This run uses the ASAP7 PDK with modified .lib files. The gates' delay, capacitance and power values were changed, so the results differ from those of the original ASAP7. The other PDK files (.lef, .gds, wire RC) are unchanged.

File: src/rtl/pipe_hazard_ctrl.sv
// pipe_hazard_ctrl: hazard detection, forwarding selection and pipeline-register
// enable control for a 5-stage RISC-V core. Tracks valid/rd/regwrite/memread for
// the EX, MEM and WB stages and derives stall, flush, freeze and forwarding selects
// combinationally from that state plus the ID-stage instruction.
// Optional feature: define PIPE_PERF_CNT_EN to add saturating stall/flush/freeze
// performance counters (ports stall_cnt, flush_cnt, freeze_cnt).
module pipe_hazard_ctrl #(
    parameter int RF_ADDRESS = 5,
    parameter int CNT_W      = 16
) (
    input  logic                  clk,
    input  logic                  reset,
    input  logic                  id_valid,
    input  logic [RF_ADDRESS-1:0] id_rs1,
    input  logic [RF_ADDRESS-1:0] id_rs2,
    input  logic                  id_use_rs1,
    input  logic                  id_use_rs2,
    input  logic [RF_ADDRESS-1:0] id_rd,
    input  logic                  id_regwrite,
    input  logic                  id_memread,
    input  logic                  id_branch,
    input  logic                  id_jump,
    input  logic                  br_taken,
    input  logic                  mem_busy,
    output logic                  pc_en,
    output logic                  ifid_en,
    output logic                  ifid_flush,
    output logic                  idex_en,
    output logic                  idex_bubble,
    output logic                  exmem_en,
    output logic                  memwb_en,
    output logic [1:0]            fwd_id_a,
    output logic [1:0]            fwd_id_b,
    output logic [1:0]            fwd_ex_a,
    output logic [1:0]            fwd_ex_b
`ifdef PIPE_PERF_CNT_EN
    ,
    output logic [CNT_W-1:0]      stall_cnt,
    output logic [CNT_W-1:0]      flush_cnt,
    output logic [CNT_W-1:0]      freeze_cnt
`endif
);

    // EX stage bookkeeping, including the source registers of the EX instruction.
    logic                  ex_v_q, ex_v_d;
    logic [RF_ADDRESS-1:0] ex_rd_q, ex_rd_d;
    logic                  ex_rw_q, ex_rw_d;
    logic                  ex_mr_q, ex_mr_d;
    logic [RF_ADDRESS-1:0] ex_rs1_q, ex_rs1_d;
    logic [RF_ADDRESS-1:0] ex_rs2_q, ex_rs2_d;
    logic                  ex_use1_q, ex_use1_d;
    logic                  ex_use2_q, ex_use2_d;
    // MEM and WB stage bookkeeping.
    logic                  mem_v_q, mem_v_d;
    logic [RF_ADDRESS-1:0] mem_rd_q, mem_rd_d;
    logic                  mem_rw_q, mem_rw_d;
    logic                  mem_mr_q, mem_mr_d;
    logic                  wb_v_q, wb_v_d;
    logic [RF_ADDRESS-1:0] wb_rd_q, wb_rd_d;
    logic                  wb_rw_q, wb_rw_d;

    logic freeze, stall, flush;
    logic ex_hit_a, ex_hit_b, mem_hit_a, mem_hit_b;
    logic exs_mem_hit_a, exs_mem_hit_b, exs_wb_hit_a, exs_wb_hit_b;

    // A stage supplies a source only if it holds a live, non-x0 register write to it.
    function automatic logic src_hit(input logic                  v,
                                     input logic                  rw,
                                     input logic [RF_ADDRESS-1:0] rd,
                                     input logic [RF_ADDRESS-1:0] src,
                                     input logic                  en);
        return v & rw & (rd != '0) & (rd == src) & en;
    endfunction

    // Producer matches for the ID sources (EX, MEM) and the EX sources (MEM, WB).
    always_comb begin
        ex_hit_a      = src_hit(ex_v_q,  ex_rw_q,  ex_rd_q,  id_rs1,   id_use_rs1);
        ex_hit_b      = src_hit(ex_v_q,  ex_rw_q,  ex_rd_q,  id_rs2,   id_use_rs2);
        mem_hit_a     = src_hit(mem_v_q, mem_rw_q, mem_rd_q, id_rs1,   id_use_rs1);
        mem_hit_b     = src_hit(mem_v_q, mem_rw_q, mem_rd_q, id_rs2,   id_use_rs2);
        exs_mem_hit_a = src_hit(mem_v_q, mem_rw_q, mem_rd_q, ex_rs1_q, ex_use1_q);
        exs_mem_hit_b = src_hit(mem_v_q, mem_rw_q, mem_rd_q, ex_rs2_q, ex_use2_q);
        exs_wb_hit_a  = src_hit(wb_v_q,  wb_rw_q,  wb_rd_q,  ex_rs1_q, ex_use1_q);
        exs_wb_hit_b  = src_hit(wb_v_q,  wb_rw_q,  wb_rd_q,  ex_rs2_q, ex_use2_q);
    end

    // Hazard classification with freeze > stall > flush; reset masks all three.
    always_comb begin
        freeze = reset & mem_busy;
        stall  = reset & ~freeze & id_valid &
                 ((ex_mr_q & (ex_hit_a | ex_hit_b)) | (id_branch & (ex_hit_a | ex_hit_b)));
        flush  = reset & ~freeze & ~stall & id_valid & (id_jump | (id_branch & br_taken));
    end

    // Pipeline-register enables, bubble and flush.
    always_comb begin
        pc_en       = ~freeze & ~stall;
        ifid_en     = ~freeze & ~stall;
        ifid_flush  = flush;
        idex_en     = ~freeze;
        idex_bubble = stall;
        exmem_en    = ~freeze;
        memwb_en    = ~freeze;
    end

    // Forwarding selects for the ID comparator and the EX ALU operands.
    always_comb begin
        // NOTE: every output gets a default first so no path can infer a latch.
        fwd_id_a = 2'b00;
        fwd_id_b = 2'b00;
        fwd_ex_a = 2'b00;
        fwd_ex_b = 2'b00;
        if (ex_hit_a && !ex_mr_q)  fwd_id_a = 2'b10;
        else if (mem_hit_a)        fwd_id_a = mem_mr_q ? 2'b11 : 2'b01;
        if (ex_hit_b && !ex_mr_q)  fwd_id_b = 2'b10;
        else if (mem_hit_b)        fwd_id_b = mem_mr_q ? 2'b11 : 2'b01;
        if (exs_mem_hit_a)         fwd_ex_a = 2'b10;
        else if (exs_wb_hit_a)     fwd_ex_a = 2'b01;
        if (exs_mem_hit_b)         fwd_ex_b = 2'b10;
        else if (exs_wb_hit_b)     fwd_ex_b = 2'b01;
    end

    // Next bookkeeping state: hold while frozen, otherwise shift ID->EX->MEM->WB.
    always_comb begin
        ex_v_d    = ex_v_q;
        ex_rd_d   = ex_rd_q;
        ex_rw_d   = ex_rw_q;
        ex_mr_d   = ex_mr_q;
        ex_rs1_d  = ex_rs1_q;
        ex_rs2_d  = ex_rs2_q;
        ex_use1_d = ex_use1_q;
        ex_use2_d = ex_use2_q;
        mem_v_d   = mem_v_q;
        mem_rd_d  = mem_rd_q;
        mem_rw_d  = mem_rw_q;
        mem_mr_d  = mem_mr_q;
        wb_v_d    = wb_v_q;
        wb_rd_d   = wb_rd_q;
        wb_rw_d   = wb_rw_q;
        if (!freeze) begin
            ex_v_d    = id_valid & ~stall;
            ex_rd_d   = id_rd;
            ex_rw_d   = id_regwrite;
            ex_mr_d   = id_memread;
            ex_rs1_d  = id_rs1;
            ex_rs2_d  = id_rs2;
            // A bubble never requests forwarding.
            ex_use1_d = id_use_rs1 & id_valid & ~stall;
            ex_use2_d = id_use_rs2 & id_valid & ~stall;
            mem_v_d   = ex_v_q;
            mem_rd_d  = ex_rd_q;
            mem_rw_d  = ex_rw_q;
            mem_mr_d  = ex_mr_q;
            wb_v_d    = mem_v_q;
            wb_rd_d   = mem_rd_q;
            wb_rw_d   = mem_rw_q;
        end
    end

    // Stage bookkeeping registers.
    always_ff @(posedge clk or negedge reset) begin
        // NOTE: this state is a handful of flops, so all of it is reset; valid and rd
        // clear asynchronously so no stale producer survives a reset.
        if (!reset) begin
            ex_v_q    <= 1'b0;
            ex_rd_q   <= '0;
            ex_rw_q   <= 1'b0;
            ex_mr_q   <= 1'b0;
            ex_rs1_q  <= '0;
            ex_rs2_q  <= '0;
            ex_use1_q <= 1'b0;
            ex_use2_q <= 1'b0;
            mem_v_q   <= 1'b0;
            mem_rd_q  <= '0;
            mem_rw_q  <= 1'b0;
            mem_mr_q  <= 1'b0;
            wb_v_q    <= 1'b0;
            wb_rd_q   <= '0;
            wb_rw_q   <= 1'b0;
        end else begin
            // NOTE: non-blocking assignments so every register samples pre-edge values.
            ex_v_q    <= ex_v_d;
            ex_rd_q   <= ex_rd_d;
            ex_rw_q   <= ex_rw_d;
            ex_mr_q   <= ex_mr_d;
            ex_rs1_q  <= ex_rs1_d;
            ex_rs2_q  <= ex_rs2_d;
            ex_use1_q <= ex_use1_d;
            ex_use2_q <= ex_use2_d;
            mem_v_q   <= mem_v_d;
            mem_rd_q  <= mem_rd_d;
            mem_rw_q  <= mem_rw_d;
            mem_mr_q  <= mem_mr_d;
            wb_v_q    <= wb_v_d;
            wb_rd_q   <= wb_rd_d;
            wb_rw_q   <= wb_rw_d;
        end
    end

`ifdef PIPE_PERF_CNT_EN
    logic [CNT_W-1:0] stall_cnt_q, flush_cnt_q, freeze_cnt_q;

    // Saturating event counters, one increment per cycle of each condition.
    always_ff @(posedge clk or negedge reset) begin
        if (!reset) begin
            stall_cnt_q  <= '0;
            flush_cnt_q  <= '0;
            freeze_cnt_q <= '0;
        end else begin
            if (stall  && (stall_cnt_q  != '1)) stall_cnt_q  <= stall_cnt_q  + CNT_W'(1);
            if (flush  && (flush_cnt_q  != '1)) flush_cnt_q  <= flush_cnt_q  + CNT_W'(1);
            if (freeze && (freeze_cnt_q != '1)) freeze_cnt_q <= freeze_cnt_q + CNT_W'(1);
        end
    end

    assign stall_cnt  = stall_cnt_q;
    assign flush_cnt  = flush_cnt_q;
    assign freeze_cnt = freeze_cnt_q;
`endif

endmodule

File: config.mk
export PLATFORM = asap7
export DESIGN_NAME = pipe_hazard_ctrl
export DESIGN_NICKNAME = d
export VERILOG_FILES = /design/src/rtl/pipe_hazard_ctrl.sv
export SDC_FILE = /design/constraint.sdc
export NUM_CORES = 1
export LEC_CHECK = 0
export BUFFER_PORTS_ARGS = -buffer_cell BUFx2_ASAP7_75t_R
export CORE_MARGIN = 1
export CORE_UTILIZATION = 43
export CORNER = WC
export CTS_BUF_LIST = BUFx2_ASAP7_75t_R
export DETAILED_ROUTE_END_ITERATION = 10
export GPL_ROUTABILITY_DRIVEN = 0
export GPL_TIMING_DRIVEN = 1
export SLEW_MARGIN = 25
export SYNTH_ARGS = -nofsm -noshare
export SYNTH_HDL_FRONTEND = slang
export SYNTH_SLANG_ARGS = --single-unit
export WC_NLDM_LIB_FILES = /design/modified/asap7sc7p5t_AO_RVT_SS_nldm_211120.lib /design/modified/asap7sc7p5t_INVBUF_RVT_SS_nldm_220122.lib /design/modified/asap7sc7p5t_OA_RVT_SS_nldm_211120.lib /design/modified/asap7sc7p5t_SIMPLE_RVT_SS_nldm_211120.lib /design/modified/asap7sc7p5t_SEQ_RVT_SS_nldm_220123.lib
File: constraint.sdc
# times in ps, capacitances in fF
create_clock -name clk -period 1450 [get_ports clk]
set_input_delay 72.5 -clock clk [delete_from_list [all_inputs] [get_ports clk]]
set_output_delay 72.5 -clock clk [all_outputs]
set_load 5 [all_outputs]
File: asap7_excerpts/config.mk
# Some lines of asap7/config.mk
# The design's config.mk overrides what is set with ?=.
export DONT_USE_CELLS          = *x1p*_ASAP7* *xp*_ASAP7*
export DONT_USE_CELLS          += SDF* ICG*
export IO_PLACER_H             ?= M4
export IO_PLACER_V             ?= M5
export MIN_ROUTING_LAYER       ?= M2
export MIN_CLK_ROUTING_LAYER   ?= M4
export MAX_ROUTING_LAYER       ?= M7
File: asap7_excerpts/tech.lef
# Some lines of asap7/lef/asap7_tech_1x_201209.lef
LAYER M1
  TYPE ROUTING ;
  DIRECTION VERTICAL ;
  PITCH 0.036 ;
  WIDTH 0.018 ;
END M1
LAYER M2
  TYPE ROUTING ;
  DIRECTION HORIZONTAL ;
  WIDTH 0.018 ;
  PITCH 0.045 0.036 ;
END M2
LAYER M3
  TYPE ROUTING ;
  DIRECTION VERTICAL ;
  PITCH 0.036 ;
  WIDTH 0.018 ;
END M3
LAYER M4
  TYPE ROUTING ;
  DIRECTION HORIZONTAL ;
  PITCH 0.048 ;
  WIDTH 0.024 ;
END M4
LAYER M5
  TYPE ROUTING ;
  DIRECTION VERTICAL ;
  PITCH 0.048 ;
  WIDTH 0.024 ;
END M5
LAYER M6
  TYPE ROUTING ;
  DIRECTION HORIZONTAL ;
  PITCH 0.064 ;
  WIDTH 0.032 ;
END M6
LAYER M7
  TYPE ROUTING ;
  DIRECTION VERTICAL ;
  PITCH 0.064 ;
  WIDTH 0.032 ;
  TYPE ROUTING ;
  DIRECTION VERTICAL ;
END M7
# Some lines of asap7/lef/asap7sc7p5t_28_R_1x_220121a.lef
SITE asap7sc7p5t
  CLASS CORE ;
  SIZE 0.054 BY 0.270 ;
END asap7sc7p5t
File: asap7_excerpts/setRC.tcl
# Some lines of asap7/setRC.tcl
# Resistance in kohm and capacitance in fF, per um of wire. Final timing uses extracted values instead.
set_layer_rc -layer M2 -resistance 4.62311E-02 -capacitance 1.84542E-01
set_layer_rc -layer M3 -resistance 3.63251E-02 -capacitance 1.53955E-01
set_layer_rc -layer M4 -resistance 2.03083E-02 -capacitance 1.89434E-01
set_layer_rc -layer M5 -resistance 1.93005E-02 -capacitance 1.71593E-01
set_layer_rc -layer M6 -resistance 1.18619E-02 -capacitance 1.76146E-01
set_layer_rc -layer M7 -resistance 1.25311E-02 -capacitance 1.47030E-01
set_wire_rc -signal -resistance 3.23151E-02 -capacitance 1.73323E-01
set_wire_rc -clock -resistance 5.13971E-02 -capacitance 1.44549E-01
File: asap7_excerpts/modified/cells.lib
/* Modified .lib (not the original ASAP7 values) */
/* Excerpt of the modified library that the flow read. Cells: for some kinds of gate, the type with
   the most total area after synthesis (run 1). Some cells of the worst setup path after synthesis
   (run 1) are included. Delay tables are given for some arcs of that path, cut to the rows and
   columns near its slews and loads. The other tables are samples, cut to their first index points.
   All files have the units and conditions of the first. Other cells, attributes and tables are
   omitted. */
/* /design/modified/asap7sc7p5t_AO_RVT_SS_nldm_211120.lib (modified) */
library (asap7sc7p5t_AO_RVT_SS_nldm_211120) {
  delay_model : table_lookup;
  capacitive_load_unit (1,ff);
  leakage_power_unit : "1pW";
  time_unit : "1ps";
  voltage_unit : "1V";
  input_threshold_pct_fall : 50;
  input_threshold_pct_rise : 50;
  nom_voltage : 0.63;
  output_threshold_pct_fall : 50;
  output_threshold_pct_rise : 50;
  slew_lower_threshold_pct_fall : 10;
  slew_lower_threshold_pct_rise : 10;
  slew_upper_threshold_pct_fall : 90;
  slew_upper_threshold_pct_rise : 90;
  lu_table_template (delay_template_7x7_x1) {
    variable_1 : input_net_transition;
    variable_2 : total_output_net_capacitance;
  }
  cell (AO21x2_ASAP7_75t_R) {
    area : 0.10206;
    pin (Y) {
      direction : output;
      function : "(A1 * A2) + (B)";
      timing () {
        related_pin : "A1";
        timing_sense : positive_unate;
        timing_type : combinational;
        cell_fall (delay_template_7x7_x1) {
          index_1 ("40, 80");
          index_2 ("1.44, 2.88");
          values ( \
            "65.3598, 72.9295", \
            "80.2405, 87.7966" \
          );
        }
      }
    }
    pin (A1) {
      direction : input;
      capacitance : 0.504654;
      rise_capacitance : 0.504654;
      fall_capacitance : 0.497864;
    }
    pin (A2) {
      direction : input;
      capacitance : 0.519092;
      rise_capacitance : 0.519092;
      fall_capacitance : 0.51899;
    }
    pin (B) {
      direction : input;
      capacitance : 0.519682;
      rise_capacitance : 0.516003;
      fall_capacitance : 0.519682;
    }
  }
  cell (AOI21x1_ASAP7_75t_R) {
    area : 0.11664;
    leakage_power () {
      value : 2586.54;
    }
    pin (Y) {
      direction : output;
      function : "(!A1 * !B) + (!A2 * !B)";
    }
    pin (A1) {
      direction : input;
      capacitance : 1.00886;
      rise_capacitance : 1.00039;
      fall_capacitance : 1.00886;
    }
    pin (A2) {
      direction : input;
      capacitance : 0.867645;
      rise_capacitance : 0.867645;
      fall_capacitance : 0.865441;
    }
    pin (B) {
      direction : input;
      capacitance : 1.04502;
      rise_capacitance : 1.04502;
      fall_capacitance : 1.04296;
    }
  }
}
/* /design/modified/asap7sc7p5t_INVBUF_RVT_SS_nldm_220122.lib (modified) */
library (asap7sc7p5t_INVBUF_RVT_SS_nldm_211120) {
  lu_table_template (delay_template_7x7_x1) {
    variable_1 : input_net_transition;
    variable_2 : total_output_net_capacitance;
  }
  cell (BUFx2_ASAP7_75t_R) {
    area : 0.0729;
    leakage_power () {
      value : 2960.86;
    }
    pin (Y) {
      direction : output;
      function : "A";
      timing () {
        related_pin : "A";
        timing_sense : positive_unate;
        timing_type : combinational;
        cell_fall (delay_template_7x7_x1) {
          index_1 ("20, 40, 80, 160");
          index_2 ("2.88, 5.76");
          values ( \
            "60.1712, 72.8115", \
            "71.4328, 84.0229", \
            "89.6816, 102.756", \
            "113.747, 127.507" \
          );
        }
      }
    }
    pin (A) {
      direction : input;
      capacitance : 0.49637;
      rise_capacitance : 0.49637;
      fall_capacitance : 0.496248;
    }
  }
  cell (INVx1_ASAP7_75t_R) {
    area : 0.04374;
    leakage_power () {
      value : 792.017;
    }
    pin (Y) {
      direction : output;
      function : "!A";
      timing () {
        related_pin : "A";
        timing_sense : negative_unate;
        timing_type : combinational;
        cell_rise (delay_template_7x7_x1) {
          index_1 ("5, 10");
          index_2 ("0.72, 1.44, 2.88");
          values ( \
            "10.4328, 15.3545, 25.0726", \
            "12.2908, 17.2464, 26.9757" \
          );
        }
      }
    }
    pin (A) {
      direction : input;
      capacitance : 0.567191;
      rise_capacitance : 0.567191;
      fall_capacitance : 0.56655;
    }
  }
}
/* /design/modified/asap7sc7p5t_OA_RVT_SS_nldm_211120.lib (modified) */
library (asap7sc7p5t_OA_RVT_SS_nldm_211120) {
  lu_table_template (delay_template_7x7_x1) {
    variable_1 : input_net_transition;
    variable_2 : total_output_net_capacitance;
  }
  cell (OAI22x1_ASAP7_75t_R) {
    area : 0.1458;
    leakage_power () {
      value : 3710.06;
    }
    pin (Y) {
      direction : output;
      function : "(!A1 * !A2) + (!B1 * !B2)";
      timing () {
        related_pin : "A1";
        timing_sense : negative_unate;
        timing_type : combinational;
        cell_rise (delay_template_7x7_x1) {
          index_1 ("5, 10");
          index_2 ("0.72, 1.44, 2.88");
          values ( \
            "26.4591, 34.6472, 50.6843", \
            "28.5093, 36.7865, 52.9428" \
          );
        }
      }
    }
    pin (A1) {
      direction : input;
      capacitance : 0.858145;
      rise_capacitance : 0.851293;
      fall_capacitance : 0.858145;
    }
    pin (A2) {
      direction : input;
      capacitance : 0.978567;
      rise_capacitance : 0.978567;
      fall_capacitance : 0.976819;
    }
    pin (B1) {
      direction : input;
      capacitance : 0.783151;
      rise_capacitance : 0.783151;
      fall_capacitance : 0.780969;
    }
    pin (B2) {
      direction : input;
      capacitance : 0.903469;
      rise_capacitance : 0.903469;
      fall_capacitance : 0.893864;
    }
  }
}
/* /design/modified/asap7sc7p5t_SIMPLE_RVT_SS_nldm_211120.lib (modified) */
library (asap7sc7p5t_SIMPLE_RVT_SS_nldm_211120) {
  lu_table_template (delay_template_7x7_x1) {
    variable_1 : input_net_transition;
    variable_2 : total_output_net_capacitance;
  }
  power_lut_template (power_template_7x7_x1) {
    variable_1 : input_transition_time;
    variable_2 : total_output_net_capacitance;
  }
  cell (AND2x2_ASAP7_75t_R) {
    area : 0.08748;
    pin (Y) {
      direction : output;
      function : "(A * B)";
      timing () {
        related_pin : "B";
        timing_sense : positive_unate;
        timing_type : combinational;
        cell_fall (delay_template_7x7_x1) {
          index_1 ("10, 20, 40, 80");
          index_2 ("2.88, 5.76, 11.52");
          values ( \
            "39.3654, 48.3603, 64.7655", \
            "43.4026, 52.4181, 68.828", \
            "51.4427, 60.3559, 76.6679", \
            "64.5114, 73.7884, 90.3012" \
          );
        }
      }
    }
    pin (A) {
      direction : input;
      capacitance : 0.398271;
      rise_capacitance : 0.398271;
      fall_capacitance : 0.389067;
    }
    pin (B) {
      direction : input;
      capacitance : 0.436445;
      rise_capacitance : 0.436;
      fall_capacitance : 0.436445;
    }
  }
  cell (AND3x1_ASAP7_75t_R) {
    area : 0.08748;
    leakage_power () {
      value : 1326.86;
    }
    pin (Y) {
      direction : output;
      function : "(A * B * C)";
    }
    pin (A) {
      direction : input;
      capacitance : 0.488315;
      rise_capacitance : 0.486871;
      fall_capacitance : 0.488315;
    }
    pin (B) {
      direction : input;
      capacitance : 0.454908;
      rise_capacitance : 0.454908;
      fall_capacitance : 0.446766;
    }
    pin (C) {
      direction : input;
      capacitance : 0.454205;
      rise_capacitance : 0.454205;
      fall_capacitance : 0.444489;
    }
  }
  cell (NAND2x1_ASAP7_75t_R) {
    area : 0.08748;
    leakage_power () {
      value : 836.318;
    }
    pin (Y) {
      direction : output;
      function : "(!A) + (!B)";
      timing () {
        related_pin : "A";
        timing_sense : negative_unate;
        timing_type : combinational;
        cell_rise (delay_template_7x7_x1) {
          index_1 ("5, 10");
          index_2 ("0.72, 1.44");
          values ( \
            "22.6443, 29.8245", \
            "25.1316, 32.3734" \
          );
        }
      }
    }
    pin (A) {
      direction : input;
      capacitance : 0.850907;
      rise_capacitance : 0.850907;
      fall_capacitance : 0.821026;
    }
    pin (B) {
      direction : input;
      capacitance : 0.850488;
      rise_capacitance : 0.850404;
      fall_capacitance : 0.850488;
    }
  }
  cell (NOR2x1_ASAP7_75t_R) {
    area : 0.08748;
    leakage_power () {
      value : 1190.23;
    }
    pin (Y) {
      direction : output;
      function : "(!A * !B)";
      timing () {
        related_pin : "A";
        timing_sense : negative_unate;
        timing_type : combinational;
        cell_rise (delay_template_7x7_x1) {
          index_1 ("5, 10");
          index_2 ("0.72, 1.44, 2.88");
          values ( \
            "14.2236, 18.9667, 28.3494", \
            "15.8883, 20.6666, 30.0879" \
          );
        }
      }
      internal_power () {
        related_pin : "B";
        rise_power (power_template_7x7_x1) {
          index_1 ("5, 10, 20");
          index_2 ("0.72, 1.44, 2.88");
          values ( \
            "0.225619, 0.228903, 0.230706", \
            "0.21957, 0.223509, 0.226804", \
            "0.21469, 0.217894, 0.222813" \
          );
        }
      }
    }
    pin (A) {
      direction : input;
      capacitance : 0.68635;
      rise_capacitance : 0.666557;
      fall_capacitance : 0.68635;
    }
    pin (B) {
      direction : input;
      capacitance : 0.697627;
      rise_capacitance : 0.697627;
      fall_capacitance : 0.69637;
    }
  }
  cell (OR4x1_ASAP7_75t_R) {
    area : 0.10206;
    leakage_power () {
      value : 939.985;
    }
    pin (Y) {
      direction : output;
      function : "(A) + (B) + (C) + (D)";
    }
    pin (A) {
      direction : input;
      capacitance : 0.432111;
      rise_capacitance : 0.432111;
      fall_capacitance : 0.429913;
    }
    pin (B) {
      direction : input;
      capacitance : 0.397706;
      rise_capacitance : 0.392715;
      fall_capacitance : 0.397706;
    }
    pin (C) {
      direction : input;
      capacitance : 0.394565;
      rise_capacitance : 0.388399;
      fall_capacitance : 0.394565;
    }
    pin (D) {
      direction : input;
      capacitance : 0.409458;
      rise_capacitance : 0.401927;
      fall_capacitance : 0.409458;
    }
  }
  cell (OR5x1_ASAP7_75t_R) {
    area : 0.11664;
    pin (Y) {
      direction : output;
      function : "(A) + (B) + (C) + (D) + (E)";
      timing () {
        related_pin : "E";
        timing_sense : positive_unate;
        timing_type : combinational;
        cell_fall (delay_template_7x7_x1) {
          index_1 ("20, 40, 80");
          index_2 ("0.72, 1.44, 2.88");
          values ( \
            "81.8219, 89.6821, 102.088", \
            "85.2443, 93.1005, 105.539", \
            "90.9897, 98.8161, 111.203" \
          );
        }
      }
    }
    pin (A) {
      direction : input;
      capacitance : 0.376785;
      rise_capacitance : 0.376785;
      fall_capacitance : 0.375161;
    }
    pin (B) {
      direction : input;
      capacitance : 0.339096;
      rise_capacitance : 0.334232;
      fall_capacitance : 0.339096;
    }
    pin (C) {
      direction : input;
      capacitance : 0.337891;
      rise_capacitance : 0.331559;
      fall_capacitance : 0.337891;
    }
    pin (D) {
      direction : input;
      capacitance : 0.33889;
      rise_capacitance : 0.331431;
      fall_capacitance : 0.33889;
    }
    pin (E) {
      direction : input;
      capacitance : 0.367903;
      rise_capacitance : 0.359673;
      fall_capacitance : 0.367903;
    }
  }
  cell (TIEHIx1_ASAP7_75t_R) {
    area : 0.04374;
    leakage_power () {
      value : 1.68149;
    }
    pin (H) {
      direction : output;
      function : "1";
    }
  }
  cell (XNOR2x2_ASAP7_75t_R) {
    area : 0.16038;
    leakage_power () {
      value : 3870.35;
    }
    pin (Y) {
      direction : output;
      function : "(A * B) + (!A * !B)";
      timing () {
        related_pin : "A";
        timing_sense : positive_unate;
        timing_type : combinational;
        when : "B";
        cell_rise (delay_template_7x7_x1) {
          index_1 ("5, 10, 20");
          index_2 ("1.44, 2.88");
          values ( \
            "47.3721, 56.1146", \
            "49.3381, 58.0837", \
            "53.2128, 61.9424" \
          );
        }
      }
      internal_power () {
        related_pin : "B";
        when : "!A";
        rise_power (power_template_7x7_x1) {
          index_1 ("5, 10");
          index_2 ("1.44, 2.88");
          values ( \
            "0.349179, 0.35416", \
            "0.345983, 0.35086" \
          );
        }
      }
    }
    pin (A) {
      direction : input;
      capacitance : 0.784906;
      rise_capacitance : 0.784198;
      fall_capacitance : 0.784906;
    }
    pin (B) {
      direction : input;
      capacitance : 0.747148;
      rise_capacitance : 0.747148;
      fall_capacitance : 0.673074;
    }
  }
}
/* /design/modified/asap7sc7p5t_SEQ_RVT_SS_nldm_220123.lib (modified) */
library (asap7sc7p5t_SEQ_RVT_SS_nldm_220123) {
  lu_table_template (delay_template_7x7) {
    variable_1 : input_net_transition;
    variable_2 : total_output_net_capacitance;
  }
  power_lut_template (passive_power_template_7x1) {
    variable_1 : input_transition_time;
  }
  cell (DFFASRHQNx1_ASAP7_75t_R) {
    area : 0.37908;
    leakage_power () {
      value : 5445.97;
    }
    pin (QN) {
      direction : output;
      function : "IQN";
      timing () {
        related_pin : "CLK";
        timing_sense : non_unate;
        timing_type : rising_edge;
        cell_fall (delay_template_7x7) {
          index_1 ("5, 10, 20");
          index_2 ("2.88, 5.76");
          values ( \
            "173.503, 207.821", \
            "176.602, 210.898", \
            "182.753, 217.063" \
          );
        }
      }
    }
    pin (CLK) {
      direction : input;
      capacitance : 0.464361;
      rise_capacitance : 0.464361;
      fall_capacitance : 0.463734;
      internal_power () {
        when : "(!D * !RESETN * !SETN * !QN)";
        rise_power (passive_power_template_7x1) {
          index_1 ("5, 10");
          values ( \
            "0.140097, 0.139059" \
          );
        }
      }
    }
    pin (D) {
      direction : input;
      capacitance : 0.564758;
      rise_capacitance : 0.564758;
      fall_capacitance : 0.558212;
    }
    pin (RESETN) {
      direction : input;
      capacitance : 0.753307;
      rise_capacitance : 0.753307;
      fall_capacitance : 0.750141;
    }
    pin (SETN) {
      direction : input;
      capacitance : 1.09826;
      rise_capacitance : 1.09826;
      fall_capacitance : 1.09771;
    }
    ff (IQN,IQNN) {
      clear : "!SETN";
      clocked_on : "CLK";
      next_state : "!D";
      preset : "!RESETN";
    }
  }
}
(results with the modified .lib)
Word-level counts from Yosys, hierarchy flattened
Index checks and enable logic that the tools add are counted.
{ "classes": {"n_eq_ne": 8, "mux": 9, "bitwise": 43, "n_reduce_logical": 6} }
{ "op_table": {"columns": ["op", "n"], "rows": [
  ["== test 5 bit", 8],
  ["AND 1 bit", 38],
  ["nonzero test 5 bit", 3],
  ["2-to-1 mux 2 bit", 7],
  ["OR 1 bit", 3],
  ["logical AND 1 bit", 2],
  ["2-to-1 mux 1 bit", 2],
  ["NOT 1 bit", 2],
  ["logical NOT 1 bit", 1]
]} }
{ "totals": {"register_bits": 35, "out_inout_bits": 15, "word_cells": 81} }

Logic depth before layout (Yosys ltp)
Gate-level depths: netlist (run 1).
{ "depth": {"depth_word": 12, "ltp_mapped": 7, "ltp_nobuf": 5} }

Least setup slack after synthesis (run 1)
OpenSTA, ideal clock, no wires.
{ "synth_timing": {"path_kind": "reg-to-output", "start": "register ex_rd_q[2]", "end": "output pc_en", "t_arrival_ps": 621.2, "required_ps": 1377.5, "path_slack_ps": 756.3, "path_stages_with_launch": 7, "n_path_buf": 1, "path_cell_list": "DFFASRHQNx1 > AO22x1 > OR5x1 > OR3x1 > AO21x2 > AND2x2 > BUFx2"} }
{ "synth_via": {"elab_chain_cells": 10} }
{ "synth_lines": {"columns": ["item", "line_no", "source"], "rows": [
  ["start: declaration", "46", "logic [RF_ADDRESS-1:0] ex_rd_q, ex_rd_d;"],
  ["start signal: assignment", "183", "ex_rd_q <= ex_rd_d;"],
  ["nonzero test 5 bit", "72", "return v & rw & (rd != '0) & (rd == src) & en;"],
  ["AND 1 bit (3 in a row)", "72", null],
  ["OR 1 bit *", "91", "((ex_mr_q & (ex_hit_a | ex_hit_b)) | (id_branch & (ex_hit_a | ex_hit_b)));"],
  ["AND 1 bit", "91", null],
  ["OR 1 bit *", "91", null],
  ["AND 1 bit *", "90", "stall = reset & ~freeze & id_valid &"],
  ["NOT 1 bit *", null, null],
  ["AND 1 bit *", null, null],
  ["end: declaration", "25", "output logic pc_en,"]
]} }
Every way passes the cells marked *; elsewhere a longest branch is shown, timed or not.

Worst setup path after layout (run 1)
{ "layout_timing": {"start": "register ex_rd_q[1]", "end": "output ifid_en"} }
{ "layout_via": {"elab_chain_cells": 10} }
{ "layout_lines": {"columns": ["item", "line_no", "source"], "rows": [
  ["nonzero test 5 bit", "72", null],
  ["AND 1 bit (3 in a row)", "72", null],
  ["OR 1 bit *", "91", null],
  ["AND 1 bit", "91", null],
  ["OR 1 bit *", "91", null],
  ["AND 1 bit *", "90", null],
  ["NOT 1 bit *", "98", "ifid_en = ~freeze & ~stall;"],
  ["AND 1 bit *", "98", null],
  ["end: declaration", "26", "output logic ifid_en,"]
]} }
Marks and branches as above.

Use of the excerpt's cells after synthesis (run 1)
{ "synth_cells_by_type": {"columns": ["cell_type", "n", "area_um2"], "rows": [
  ["DFFASRHQNx1", 35, 13.268],
  ["XNOR2x2", 21, 3.368],
  ["NOR2x1", 26, 2.274],
  ["AOI21x1", 16, 1.866],
  ["AND3x1", 17, 1.487],
  ["OR4x1", 9, 0.919],
  ["BUFx2", 11, 0.802],
  ["OAI22x1", 4, 0.583],
  ["INVx1", 12, 0.525],
  ["AO21x2", 4, 0.408],
  ["AND2x2", 4, 0.350],
  ["OR5x1", 3, 0.350],
  ["NAND2x1", 1, 0.087],
  ["TIEHIx1", 1, 0.044],
  ["other types (13)", 59, 6.561],
  ["total", 223, 32.892]
]} }

Worst setup path after synthesis (run 1), arc by arc
OpenSTA, ideal clock, no wires.
{ "synth_path_start": {"path_kind": "reg-to-output", "launch_clk_at_ps": 0.0} }
{ "synth_path_arcs": {"columns": ["cell_type", "pins", "edge_in_out", "input_transition_ps", "load_cap_fF", "arc_delay_ps"], "rows": [
  ["DFFASRHQNx1", "CLK to QN", "rise to fall", 0.0, 4.46, 189.3],
  ["AO22x1", "A1 to Y", "fall to fall", 125.1, 0.37, 81.8],
  ["OR5x1", "E to Y", "fall to fall", 24.3, 0.40, 79.0],
  ["OR3x1", "C to Y", "fall to fall", 25.5, 2.58, 66.6],
  ["AO21x2", "A1 to Y", "fall to fall", 41.1, 1.93, 68.3],
  ["AND2x2", "B to Y", "fall to fall", 28.4, 5.50, 54.9],
  ["BUFx2", "A to Y", "fall to fall", 41.1, 5.00, 81.2]
]} }
{ "synth_path_end": {"t_arrival_ps": 621.2, "required_ps": 1377.5, "path_slack_ps": 756.3} }

(results with the modified .lib)
==> impl_metrics.yaml, run 1 <==
logic_synthesis:
  syn_area_per_cell_sq_um: 0.1475
  synth_area_sq_um: 32.89
  synthTopCellsByArea: "DFFASRHQNx1, XNOR2x2, NOR2x1"
  seq_area_frac_synth: 0.4034
  yosys_warnings: 1
  yosysUniqueCellTypes: 27
  ys_ff_latch: 35
  synth_top_area_cell: "DFFASRHQNx1"
  synth_top_area_share: 0.4034
  netlist_instances: 223
power:
  ir_worst_vdd_v: 0.0002870
  leakage_nw: 481.1
  power_density_nw_per_um2: 1062
grt:
  grt_pass1_vias: 2268
  overflow: 0
  track_usage: 0.07494
  grt_pass1_wl_mm: 1.074
  grt_max_degree: 31
drt:
  drt-pass1-iter-count: 2
  antenna_left: 0
  wl_m2_um: 247
  wl_per_cell_um: 1.725
  drt_iter0_markers: 27
  drt-total-wl_um: 659
  drc: 0
  vias: 2405
  wl_m3_um: 331
  dr_wl_m4_um: 55
  via_per_inst: 6.296
worst_setup_path:
  r2r_cells: 5
  critPathLaunch: "ex_rd_q[1]"
  required_ps: 1378
  worstPathMaxFanout: 7
  cp-start-kind: "register"
  critPathCapture: "ifid_en"
  reg2reg_to: "ex_use1_q"
  end_kind: "output pin"
  worstReg2RegStart: "ex_rd_q[1]"
  regToRegSetupSlack_ps: 845
  critPathKind: "register to output pin"
  worstPathArrival_ps: 807
die:
  die_y_um: 10.75
  io_pins: 41
  dieArea_sq_um: 115.5
  core-area_sq_um: 75.12
  start_util: 0.4379
  die_w_um: 10.75
  rows: 32
cells_and_area:
  fin_nets: 343
  drive_above_1_share: 0.3899
  antenna_cells: 0
  syn_to_final_growth_pct: 23.05
  stdcell_area_sq_um: 40.47
placement:
  port_buffers: 40
  hpwl_um: 486.1
  place_area_sq_um: 37.65
cts:
  clkTransAtPathRegs_ps: 90
  clockRootBuffer: "BUFx2"
  cts-resized-gates: 0
  clock_sinks: 35
  h-tree-depth: 2
  numCtsBuffers: 5
  cts_buffer_depth: 2
  cts_tree: "done"
  clock_latency_ps: 135
  cts_setup_buffers: 0
timing:
  hold_viol_final: 0
  min_period_ps: 879.7
  timing.setup.tns_ps: 0
  slew_viol_final: 0
  maxSlewHeadroom: 0.3459
  fin_worst_skew_ps: 11.29
  fin_crit_sh: 0.6067
  rsz0062_at_grt: "false"
  setup_viol: 0
  max_freq_mhz: 1137
  worst_pin_slew_ps: 209.3
worst_hold_path:
  hp-class: "input pin to register"
  hold_depth: 3
outcome:
  status: "finished clean"
flow_run:
  maxCapViolCount: 0
cell usage in the layout (no fill, tap or decap):
cell / n
OR2x2: 1
OR5x1: 3
INVx3: 2
OR3x1: 4
AOI21x1: 16
AOI211x1: 2
AO22x1: 2
AO21x1: 19
INVx1: 12
DFFASRHQNx1: 35
AND2x2: 4
INVx2: 1
XNOR2x1: 1
BUFx3: 4
NAND2x1: 1
OR4x1: 9
XOR2x2: 10
TIEHIx1: 35
NOR2x1: 26
OAI22x1: 4
AO21x2: 4
AND4x1: 4
BUFx2: 75
OA21x2: 2
AND5x1: 4
AND3x1: 17
XNOR2x2: 21
report_power, final:
| group | internal, W | switching (W) |
|---|---|---|
| logic | 0.00000836 | 0.00000599 |
| clock network | 0.00000300 | 0.00000809 |
| registers | 0.0000137 | 0.00000334 |
| total | 0.0000251 | 0.0000174 |
sequential cells by signal, indices dropped and copies added (netlist names), 5 cells and up:
register  flops
ex_rd_q       5
ex_rs1_q      5
ex_rs2_q      5
mem_rd_q      5
wb_rd_q       5
metal layers:
metal	up-vias	track usage	share of wire
M7	-	0	0
M2	1305	0.1695	0.37
M5	0	0.02311	0.036
M3	154	0.1521	0.50
M4	35	0.02116	0.083
M1	911	-	-
M6	0	0	0
what timing repair did:
item | 4_1_cts | 5_1_grt
hold buffers | 28 | 3
endpoints found under the setup margin | 0 | 0
endpoints found under the hold margin | 35 | 3
stage by stage:
| stage | std cells | setup WS (ps) | power [W] | util | hold slack (ps) |
|---|---|---|---|---|---|
| 2_1_floorplan | 257 | 756.3 | 0.00002862 | - | 25.33 |
| 3_3_place_gp | 343 | 701.5 | 0.00003122 | 0.5012 | 88.94 |
| 3_5_place_dp | 343 | 694.8 | 0.00003131 | 0.5012 | 90.18 |
| 4_1_cts | 379 | 570.4 | 0.00004312 | 0.5359 | 0.04383 |
| 5_1_grt | 382 | 541.5 | 0.00004511 | 0.5388 | 2.797 |
| 6_report | 382 | 570.3 | 0.00004298 | 0.5388 | 11.14 |
cells in the mapped netlist:
library cell and n:
DFFASRHQNx1 35, NOR2x1 26, XNOR2x2 21, AO21x1 19
AND3x1 17, AOI21x1 16, INVx1 12, BUFx2 11
XOR2x2 10, OR4x1 9, BUFx3 7, AND2x2 4
AND4x1 4, AND5x1 4, AO21x2 4, OAI22x1 4
OR3x1 4, OR5x1 3, AO22x1 2, AOI211x1 2
BUFx4f 2, OA21x2 2, BUFx6f 1, NAND2x1 1
OR2x2 1, TIEHIx1 1, XNOR2x1 1
worst min-delay path by stage:
stage	start	endpoint	slack, ps
finish	id_rs2[4]	ex_rs2_q[4]	11
floorplan	reset	ex_mr_q	25
CTS	id_rd[2]	ex_rd_q[2]	0.04
global route	id_rs2[2]	ex_rs2_q[2]	3
global placement	reset	ex_mr_q	89
detailed placement	reset	ex_mr_q	90
logic make-up after synthesis:
group / count (synthesis) / synth area share
XOR/XNOR: 32 / 0.1565
buffers and inverters: 33 / 0.07048
flip-flops: 35 / 0.4034
AND/OR/NAND/NOR: 73 / 0.2061
AO/OA/AOI/OAI: 49 / 0.1622
other: 1 / 0.001330
final cells by class:
type / instances / area (sq um)
Sequential cell: 35 / 13.27
Timing Repair Buffer: 74 / 5.453
Inverter: 12 / 0.5249
Tap cell: 64 / 1.866
Tie cell: 35 / 1.531
Clock inverter: 3 / 0.2041
Multi-Input combinational cell: 154 / 17.26
Clock buffer: 5 / 0.3645
Fill cell: 447 / 34.64
critical path: stages (launching register included):
cell         delay [ps]
DFFASRHQNx1         241
AO22x1               91
OR5x1                85
OR3x1                71
AO21x2               74
AND2x2               42
BUFx2                71
Power figures use the tool's default switching activity.
==> run 2: changes to the inputs <==
--- a/config.mk
+++ b/config.mk
@@ -5,6 +5,7 @@
 export SDC_FILE = /design/constraint.sdc
 export NUM_CORES = 1
 export LEC_CHECK = 0
+export ABC_AREA = 1
 export BUFFER_PORTS_ARGS = -buffer_cell BUFx2_ASAP7_75t_R
 export CORE_MARGIN = 1
 export CORE_UTILIZATION = 43
@@ -13,6 +14,7 @@
 export DETAILED_ROUTE_END_ITERATION = 10
 export GPL_ROUTABILITY_DRIVEN = 0
 export GPL_TIMING_DRIVEN = 1
+export PLACE_DENSITY = 0.66
 export SLEW_MARGIN = 25
 export SYNTH_ARGS = -nofsm -noshare
 export SYNTH_HDL_FRONTEND = slang
==> constraint.sdc (replaced) <==
# times in ps, capacitances in fF
create_clock -name clk -period 720 [get_ports clk]
set_input_delay 36 -clock clk [delete_from_list [all_inputs] [get_ports clk]]
set_output_delay 36 -clock clk [all_outputs]
set_load 5 [all_outputs]
(results with the modified .lib)
==> run 2 against run 1 <==
  * The flow now finishes with violations (negative setup slack)
  * Total power rose by 140%
  * Cell area rose by 31%
  * Critical path type unchanged
  * First-iteration DRC count rose by 59%
  * Highest routed layer unchanged
  * Combinational power rose to 3.1 times the previous value
  * Flip-flop and latch count did not move
  * Non-clock buffer count rose by 39
  * Critical endpoint is now fwd_id_a[0]
  * Sequential share of layout area fell by 7.8 points
  * Clock power rose by 120%
  * Sequential power rose by 87%
  * Clock skew rose by 1.5 ps
==> impl_metrics.yaml, run 2 <==
outcome:
  status: "finished, violations left"
  violations: "negative setup slack"
cells_and_area:
  drive_above_1_share: 0.4077
  final_cell_mix: "BUFx2, NOR2x1, INVx1, DFFASRHQNx1, TIEHIx1"
  antenna_cells: 0
  fin_nets: 469
  syn_to_final_growth_pct: 31.66
  layout_commonest_cell: "BUFx2"
power:
  pwr-share-seq: 0.315
  power_density_nw_per_um2: 1925
  pwr-share-comb: 0.447
  p_int_w: 0.00005824
  power_frac_clock: 0.238
  switching_share: 0.4225
  p_sw_w: 0.00004315
  leakage_nw: 732.9
  ir_worst_vdd_v: 0.0006410
drt:
  vias: 2898
  wl_per_cell_um: 1.625
  drt-total-wl_um: 835
  drt_iter0_markers: 43
  drt-pass1-iter-count: 4
  drc: 0
  via_per_inst: 5.638
  antenna_left: 0
timing:
  hold_slack_ps: 9.353
  setup_viol: 10
  fin_crit_sh: 1.074
  hold_viol_final: 0
  worst_pin_slew_ps: 201.7
  timing.setup.tns_ps: -328.9
  min_period_ps: 773.2
  rsz0062_at_grt: "true"
  maxSlewHeadroom: 0.3698
  max_freq_mhz: 1293
  setup_slack_ps: -53.24
  fin_worst_skew_ps: 12.78
  slew_viol_final: 0
grt:
  track_usage: 0.08008
  grt_pass1_wl_mm: 1.377
  grt_pass1_vias: 2846
  overflow: 0
  grt_max_degree: 36
worst_setup_path:
  worstPathMaxFanout: 3
  r2r_cells: 15
  critPathLaunch: "ex_rd_q[1]"
  worstPathArrival_ps: 737
  worstReg2RegStart: "ex_rd_q[4]"
  required_ps: 684
  end_kind: "output pin"
  reg2reg_to: "ex_use2_q"
  critPathKind: "register to output pin"
  regToRegSetupSlack_ps: 12
  critPathCapture: "fwd_id_a[0]"
  cpLargestDelayFamily: "simple AND/OR/NAND/NOR gates"
  cp-start-kind: "register"
  cp.buffers_inverters: 3
  cp_slowest_cell: "DFFASRHQNx1"
  cp_num_cells: 9
  slowest_delay_ps: 189
  worstPathCellList: "BUFx3, BUFx6f, AND2x4, OR4x1, NOR2x1, AND3x2, AND2x4, NOR3x2, BUFx6f"
logic_synthesis:
  netlist_instances: 305
  synth_top_area_cell: "DFFASRHQNx1"
  seq_area_frac_synth: 0.3292
  ys_ff_latch: 35
  ys_top_cells_by_count: "NOR2x1, DFFASRHQNx1, INVx1, AO21x1, NOR3x1"
  syn_area_per_cell_sq_um: 0.1321
  synthTopCellsByArea: "DFFASRHQNx1, NOR2x1, AO21x1"
  synth_area_sq_um: 40.30
  yosysMostFrequentCell: "NOR2x1"
  async_flop_share: 1.000
  synth_ff_type: "DFFASRHQNx1"
  yosysUniqueCellTypes: 32
  yosys_warnings: 1
  synth_top_area_share: 0.3292
cts:
  clkTransAtPathRegs_ps: 102
  clock_sinks: 35
  h-tree-depth: 2
  clockRootBuffer: "BUFx2"
  numCtsBuffers: 5
  clock_latency_ps: 137
  cts_tree: "done"
  cts_buffer_depth: 2
die:
  rows: 35
  core-area_sq_um: 90.83
  die_y_um: 11.68
  die_w_um: 11.68
  start_util: 0.4437
  dieArea_sq_um: 136.4
  io_pins: 41
placement:
  port_buffers: 40
  hpwl_um: 606.6
  pre_cts_ws_ps: 43.34
worst_hold_path:
  hp-class: "input pin to register"
flow_run:
  maxCapViolCount: 0
[run 2: routing by layer]
layer | wire [um] | track usage | vias to the layer above
M4 | 66 | 0.01980 | 26
M5 | 25 | 0.01837 | 0
M6 | 0 | 0 | 0
M7 | 0 | 0 | -
M2 | 308 | 0.1748 | 1548
M1 | - | - | 1181
M3 | 434 | 0.1744 | 143
[run 2: what timing repair did]
action / 4_1_cts / 5_1_grt
hold buffers: 51 / 1
pin swaps: 8 / 4
setup buffers: 11 / 3
endpoints found under the hold margin: 63 / 1
endpoints found under the setup margin: 12 / 12
[run 2: final cells by class]
class	count	area [sq um]
Sequential cell	35	13.27
Clock buffer	5	0.3645
Tap cell	70	2.041
Inverter	44	2.129
Tie cell	35	1.531
Timing Repair Buffer	113	10.12
Clock inverter	3	0.2479
Multi-Input combinational cell	209	23.36
Fill cell	466	37.78
[run 2: worst min-delay path: stages]
cell and delay [ps]:
BUFx2 37, BUFx2 56, NAND2x1 40, NOR3x1 27
NOR2x1 17, INVx2 11
[run 2: kinds of logic after synthesis]
family	after synthesis	share of synthesized area
AO/OA/AOI/OAI	39	0.09153
XOR/XNOR	31	0.1252
buffers and inverters	60	0.09913
flip-flops	35	0.3292
other	1	0.001085
AND/OR/NAND/NOR	139	0.3538
[run 2: worst min path at each step]
stage,from,end,cells after the start
6_report,id_valid,ex_use1_q,6
5_1_grt,id_valid,ex_use1_q,6
4_1_cts,id_rd[2],ex_rd_q[2],4
3_5_place_dp,id_rd[1],ex_rd_q[1],2
3_3_place_gp,id_regwrite,ex_rw_q,2
2_1_floorplan,reset,ex_mr_q,0
[run 2: power groups by stage]
stage	clock network, W	registers (W)	logic [W]
after floorplan	0	0.0000321	0.0000327
after global placement	0	0.0000342	0.0000370
after detailed placement	0	0.0000336	0.0000382
after CTS	0.0000250	0.0000322	0.0000452
after global routing	0.0000266	0.0000327	0.0000482
final	0.0000243	0.0000322	0.0000456
[run 2: metrics by stage]
stage	total power (W)	cell area, sq um	utilization	cells
after floorplan	0.00006480	41.79	-	339
after global placement	0.00007114	45.36	0.4994	437
after detailed placement	0.00007183	45.69	0.5031	441
after CTS	0.0001024	52.28	0.5756	511
after global routing	0.0001075	53.06	0.5841	514
final	0.0001021	53.06	0.5841	514
==> run 3: changes to the inputs <==
--- a/config.mk
+++ b/config.mk
@@ -5,7 +5,7 @@
 export SDC_FILE = /design/constraint.sdc
 export NUM_CORES = 1
 export LEC_CHECK = 0
-export ABC_AREA = 1
+export ABC_AREA = 0
 export BUFFER_PORTS_ARGS = -buffer_cell BUFx2_ASAP7_75t_R
 export CORE_MARGIN = 1
 export CORE_UTILIZATION = 43
@@ -14,7 +14,7 @@
 export DETAILED_ROUTE_END_ITERATION = 10
 export GPL_ROUTABILITY_DRIVEN = 0
 export GPL_TIMING_DRIVEN = 1
-export PLACE_DENSITY = 0.66
+export PLACE_DENSITY = 0.67
 export SLEW_MARGIN = 25
 export SYNTH_ARGS = -nofsm -noshare
 export SYNTH_HDL_FRONTEND = slang
(results with the modified .lib)
==> run 3 against run 2 <==
  * The run still ends with negative setup slack unresolved
  * Worst setup slack worse by 9.5 ps
  * Sequential share of layout area up 4.6 points
  * Die area down 15%
  * Clock skew down 1.1 ps
  * Global-route usage about the same
  * First-iteration DRC count up 33%
  * Critical path type unchanged
  * Largest power group unchanged
  * Highest routed layer unchanged
==> impl_metrics.yaml, run 3 (same netlist as run 1, synthesis figures left out) <==
outcome:
  status: "finished, violations left"
  violations: "negative setup slack"
die:
  dieArea_sq_um: 115.5
  io_pins: 41
  die_y_um: 10.75
  core-area_sq_um: 75.12
  start_util: 0.4379
  rows: 32
  die_w_um: 10.75
timing:
  max_freq_mhz: 1278
  slew_viol_final: 0
  maxSlewHeadroom: 0.3107
  worst_pin_slew_ps: 220.6
  setup_slack_ps: -62.78
  setup_viol: 12
  hold_viol_final: 0
  rsz0062_at_grt: "true"
  fin_crit_sh: 1.087
  min_period_ps: 782.8
  fin_worst_skew_ps: 11.68
power:
  switching_share: 0.3939
  ir_worst_vdd_v: 0.0005661
  p_int_w: 0.00005468
  pwr-share-comb: 0.390
  power_density_nw_per_um2: 2035
  pwr-share-seq: 0.366
  power_w: 0.00009127
  leakage_nw: 639.2
  power_frac_clock: 0.244
  p_sw_w: 0.00003596
cts:
  clock_latency_ps: 133
  clock_sinks: 35
  clkTransAtPathRegs_ps: 86
  h-tree-depth: 2
  clockRootBuffer: "BUFx2"
  cts_buffer_depth: 2
  numCtsBuffers: 5
  cts_tree: "done"
drt:
  drt-total-wl_um: 717
  wl_per_cell_um: 1.707
  antenna_left: 0
  drc: 0
  vias: 2603
  drt-pass1-iter-count: 3
  drt_iter0_markers: 57
  via_per_inst: 6.198
flow_run:
  maxCapViolCount: 0
worst_setup_path:
  slowest_delay_ps: 229
  required_ps: 684
  cp-start-kind: "register"
  worstPathArrival_ps: 747
  cp.buffers_inverters: 1
  worstPathMaxFanout: 6
  cpLargestDelayFamily: "simple AND/OR/NAND/NOR gates"
  r2r_cells: 6
  worstPathCellList: "AND2x2, OR5x1, OR3x1, AOI211x1, AND4x1, BUFx6f"
  regToRegSetupSlack_ps: 107
  end_kind: "output pin"
  cp_slowest_cell: "DFFASRHQNx1"
  worstReg2RegStart: "ex_rd_q[3]"
  reg2reg_to: "ex_use2_q"
  critPathKind: "register to output pin"
cells_and_area:
  stdcell_area_sq_um: 44.85
  drive_above_1_share: 0.4551
  antenna_cells: 0
  final_cell_mix: "BUFx2, DFFASRHQNx1, TIEHIx1"
  layout_commonest_cell: "BUFx2"
  syn_to_final_growth_pct: 36.35
  fin_nets: 381
grt:
  overflow: 0
  track_usage: 0.07983
  grt_pass1_vias: 2481
  grt_pass1_wl_mm: 1.150
  grt_max_degree: 35
worst_hold_path:
  hold_depth: 4
  hold_end: "ex_mr_q"
  hp-class: "input pin to register"
  hp-start: "id_memread"
placement:
  port_buffers: 40
  place_area_sq_um: 37.97
  hpwl_um: 498.4
## run 3: repair_timing
| item | 4_1_cts | 5_1_grt |
|---|---|---|
| endpoints found under the setup margin | 12 | 12 |
| pin swaps | 17 | 4 |
| hold endpoints to repair | 35 | 7 |
| hold buffers | 44 | 4 |
| setup buffers | 13 | 3 |
| gates resized for setup | 28 | 0 |
## run 3: routing by layer
layer  GRT usage  vias up  routed length, um
M7             0        -                  0
M6             0        0                  0
M5       0.02311        0                 25
M4       0.02547       27                 60
M3        0.1653      138                367
M2        0.1753     1451                264
M1             -      987                  -
## run 3: cell type report
class                      count  area [sq um]
clock buffer                   7        0.5103
clock inverter                 1       0.07290
fill                         410         30.27
inverter                      12        0.5249
multi-input combinational    154         17.32
sequential                    35         13.27
tap                           64         1.866
tie                           35         1.531
timing repair buffer         112         9.754
## run 3: power by group through the flow
| stage | registers [W] | clock network [W] | logic, W |
|---|---|---|---|
| 2_1_floorplan | 0.0000323 | 0 | 0.0000249 |
| 3_3_place_gp | 0.0000351 | 0 | 0.0000276 |
| 3_5_place_dp | 0.0000351 | 0 | 0.0000279 |
| 4_1_cts | 0.0000337 | 0.0000226 | 0.0000339 |
| 5_1_grt | 0.0000338 | 0.0000241 | 0.0000373 |
| 6_report | 0.0000334 | 0.0000223 | 0.0000356 |
## run 3: worst max-delay path by stage
stage,end,depth (start not counted),from,slack (ps)
2_1_floorplan,pc_en,6,ex_rd_q[2],63
3_3_place_gp,ifid_en,6,ex_rd_q[2],64
3_5_place_dp,pc_en,6,ex_rd_q[2],64
4_1_cts,idex_bubble,6,ex_rd_q[1],-69
5_1_grt,idex_bubble,6,ex_rd_q[1],-88
6_report,idex_bubble,6,ex_rd_q[3],-63
## run 3: through the flow
| stage | hold slack [ps] | TNS [ps] | cells | worst slack [ps] | utilization |
|---|---|---|---|---|---|
| after floorplan | -11.17 | 0 | 257 | 62.77 | - |
| after global placement | 47.94 | 0 | 346 | 64.41 | 0.5054 |
| after detailed placement | 47.90 | 0 | 346 | 63.56 | 0.5054 |
| after CTS | 4.874 | -631.5 | 411 | -68.80 | 0.5842 |
| after global routing | 0.3779 | -870.4 | 420 | -87.86 | 0.5971 |
| final | 10.20 | -568.7 | 420 | -62.78 | 0.5971 |
## run 3: worst reg2reg max path, stage delays in order (launching register included)
cell and delay, ps:
DFFASRHQNx1 229, AND2x2 68, OR5x1 81, OR3x1 68, AO21x2 70, BUFx3 54
AO21x2 55
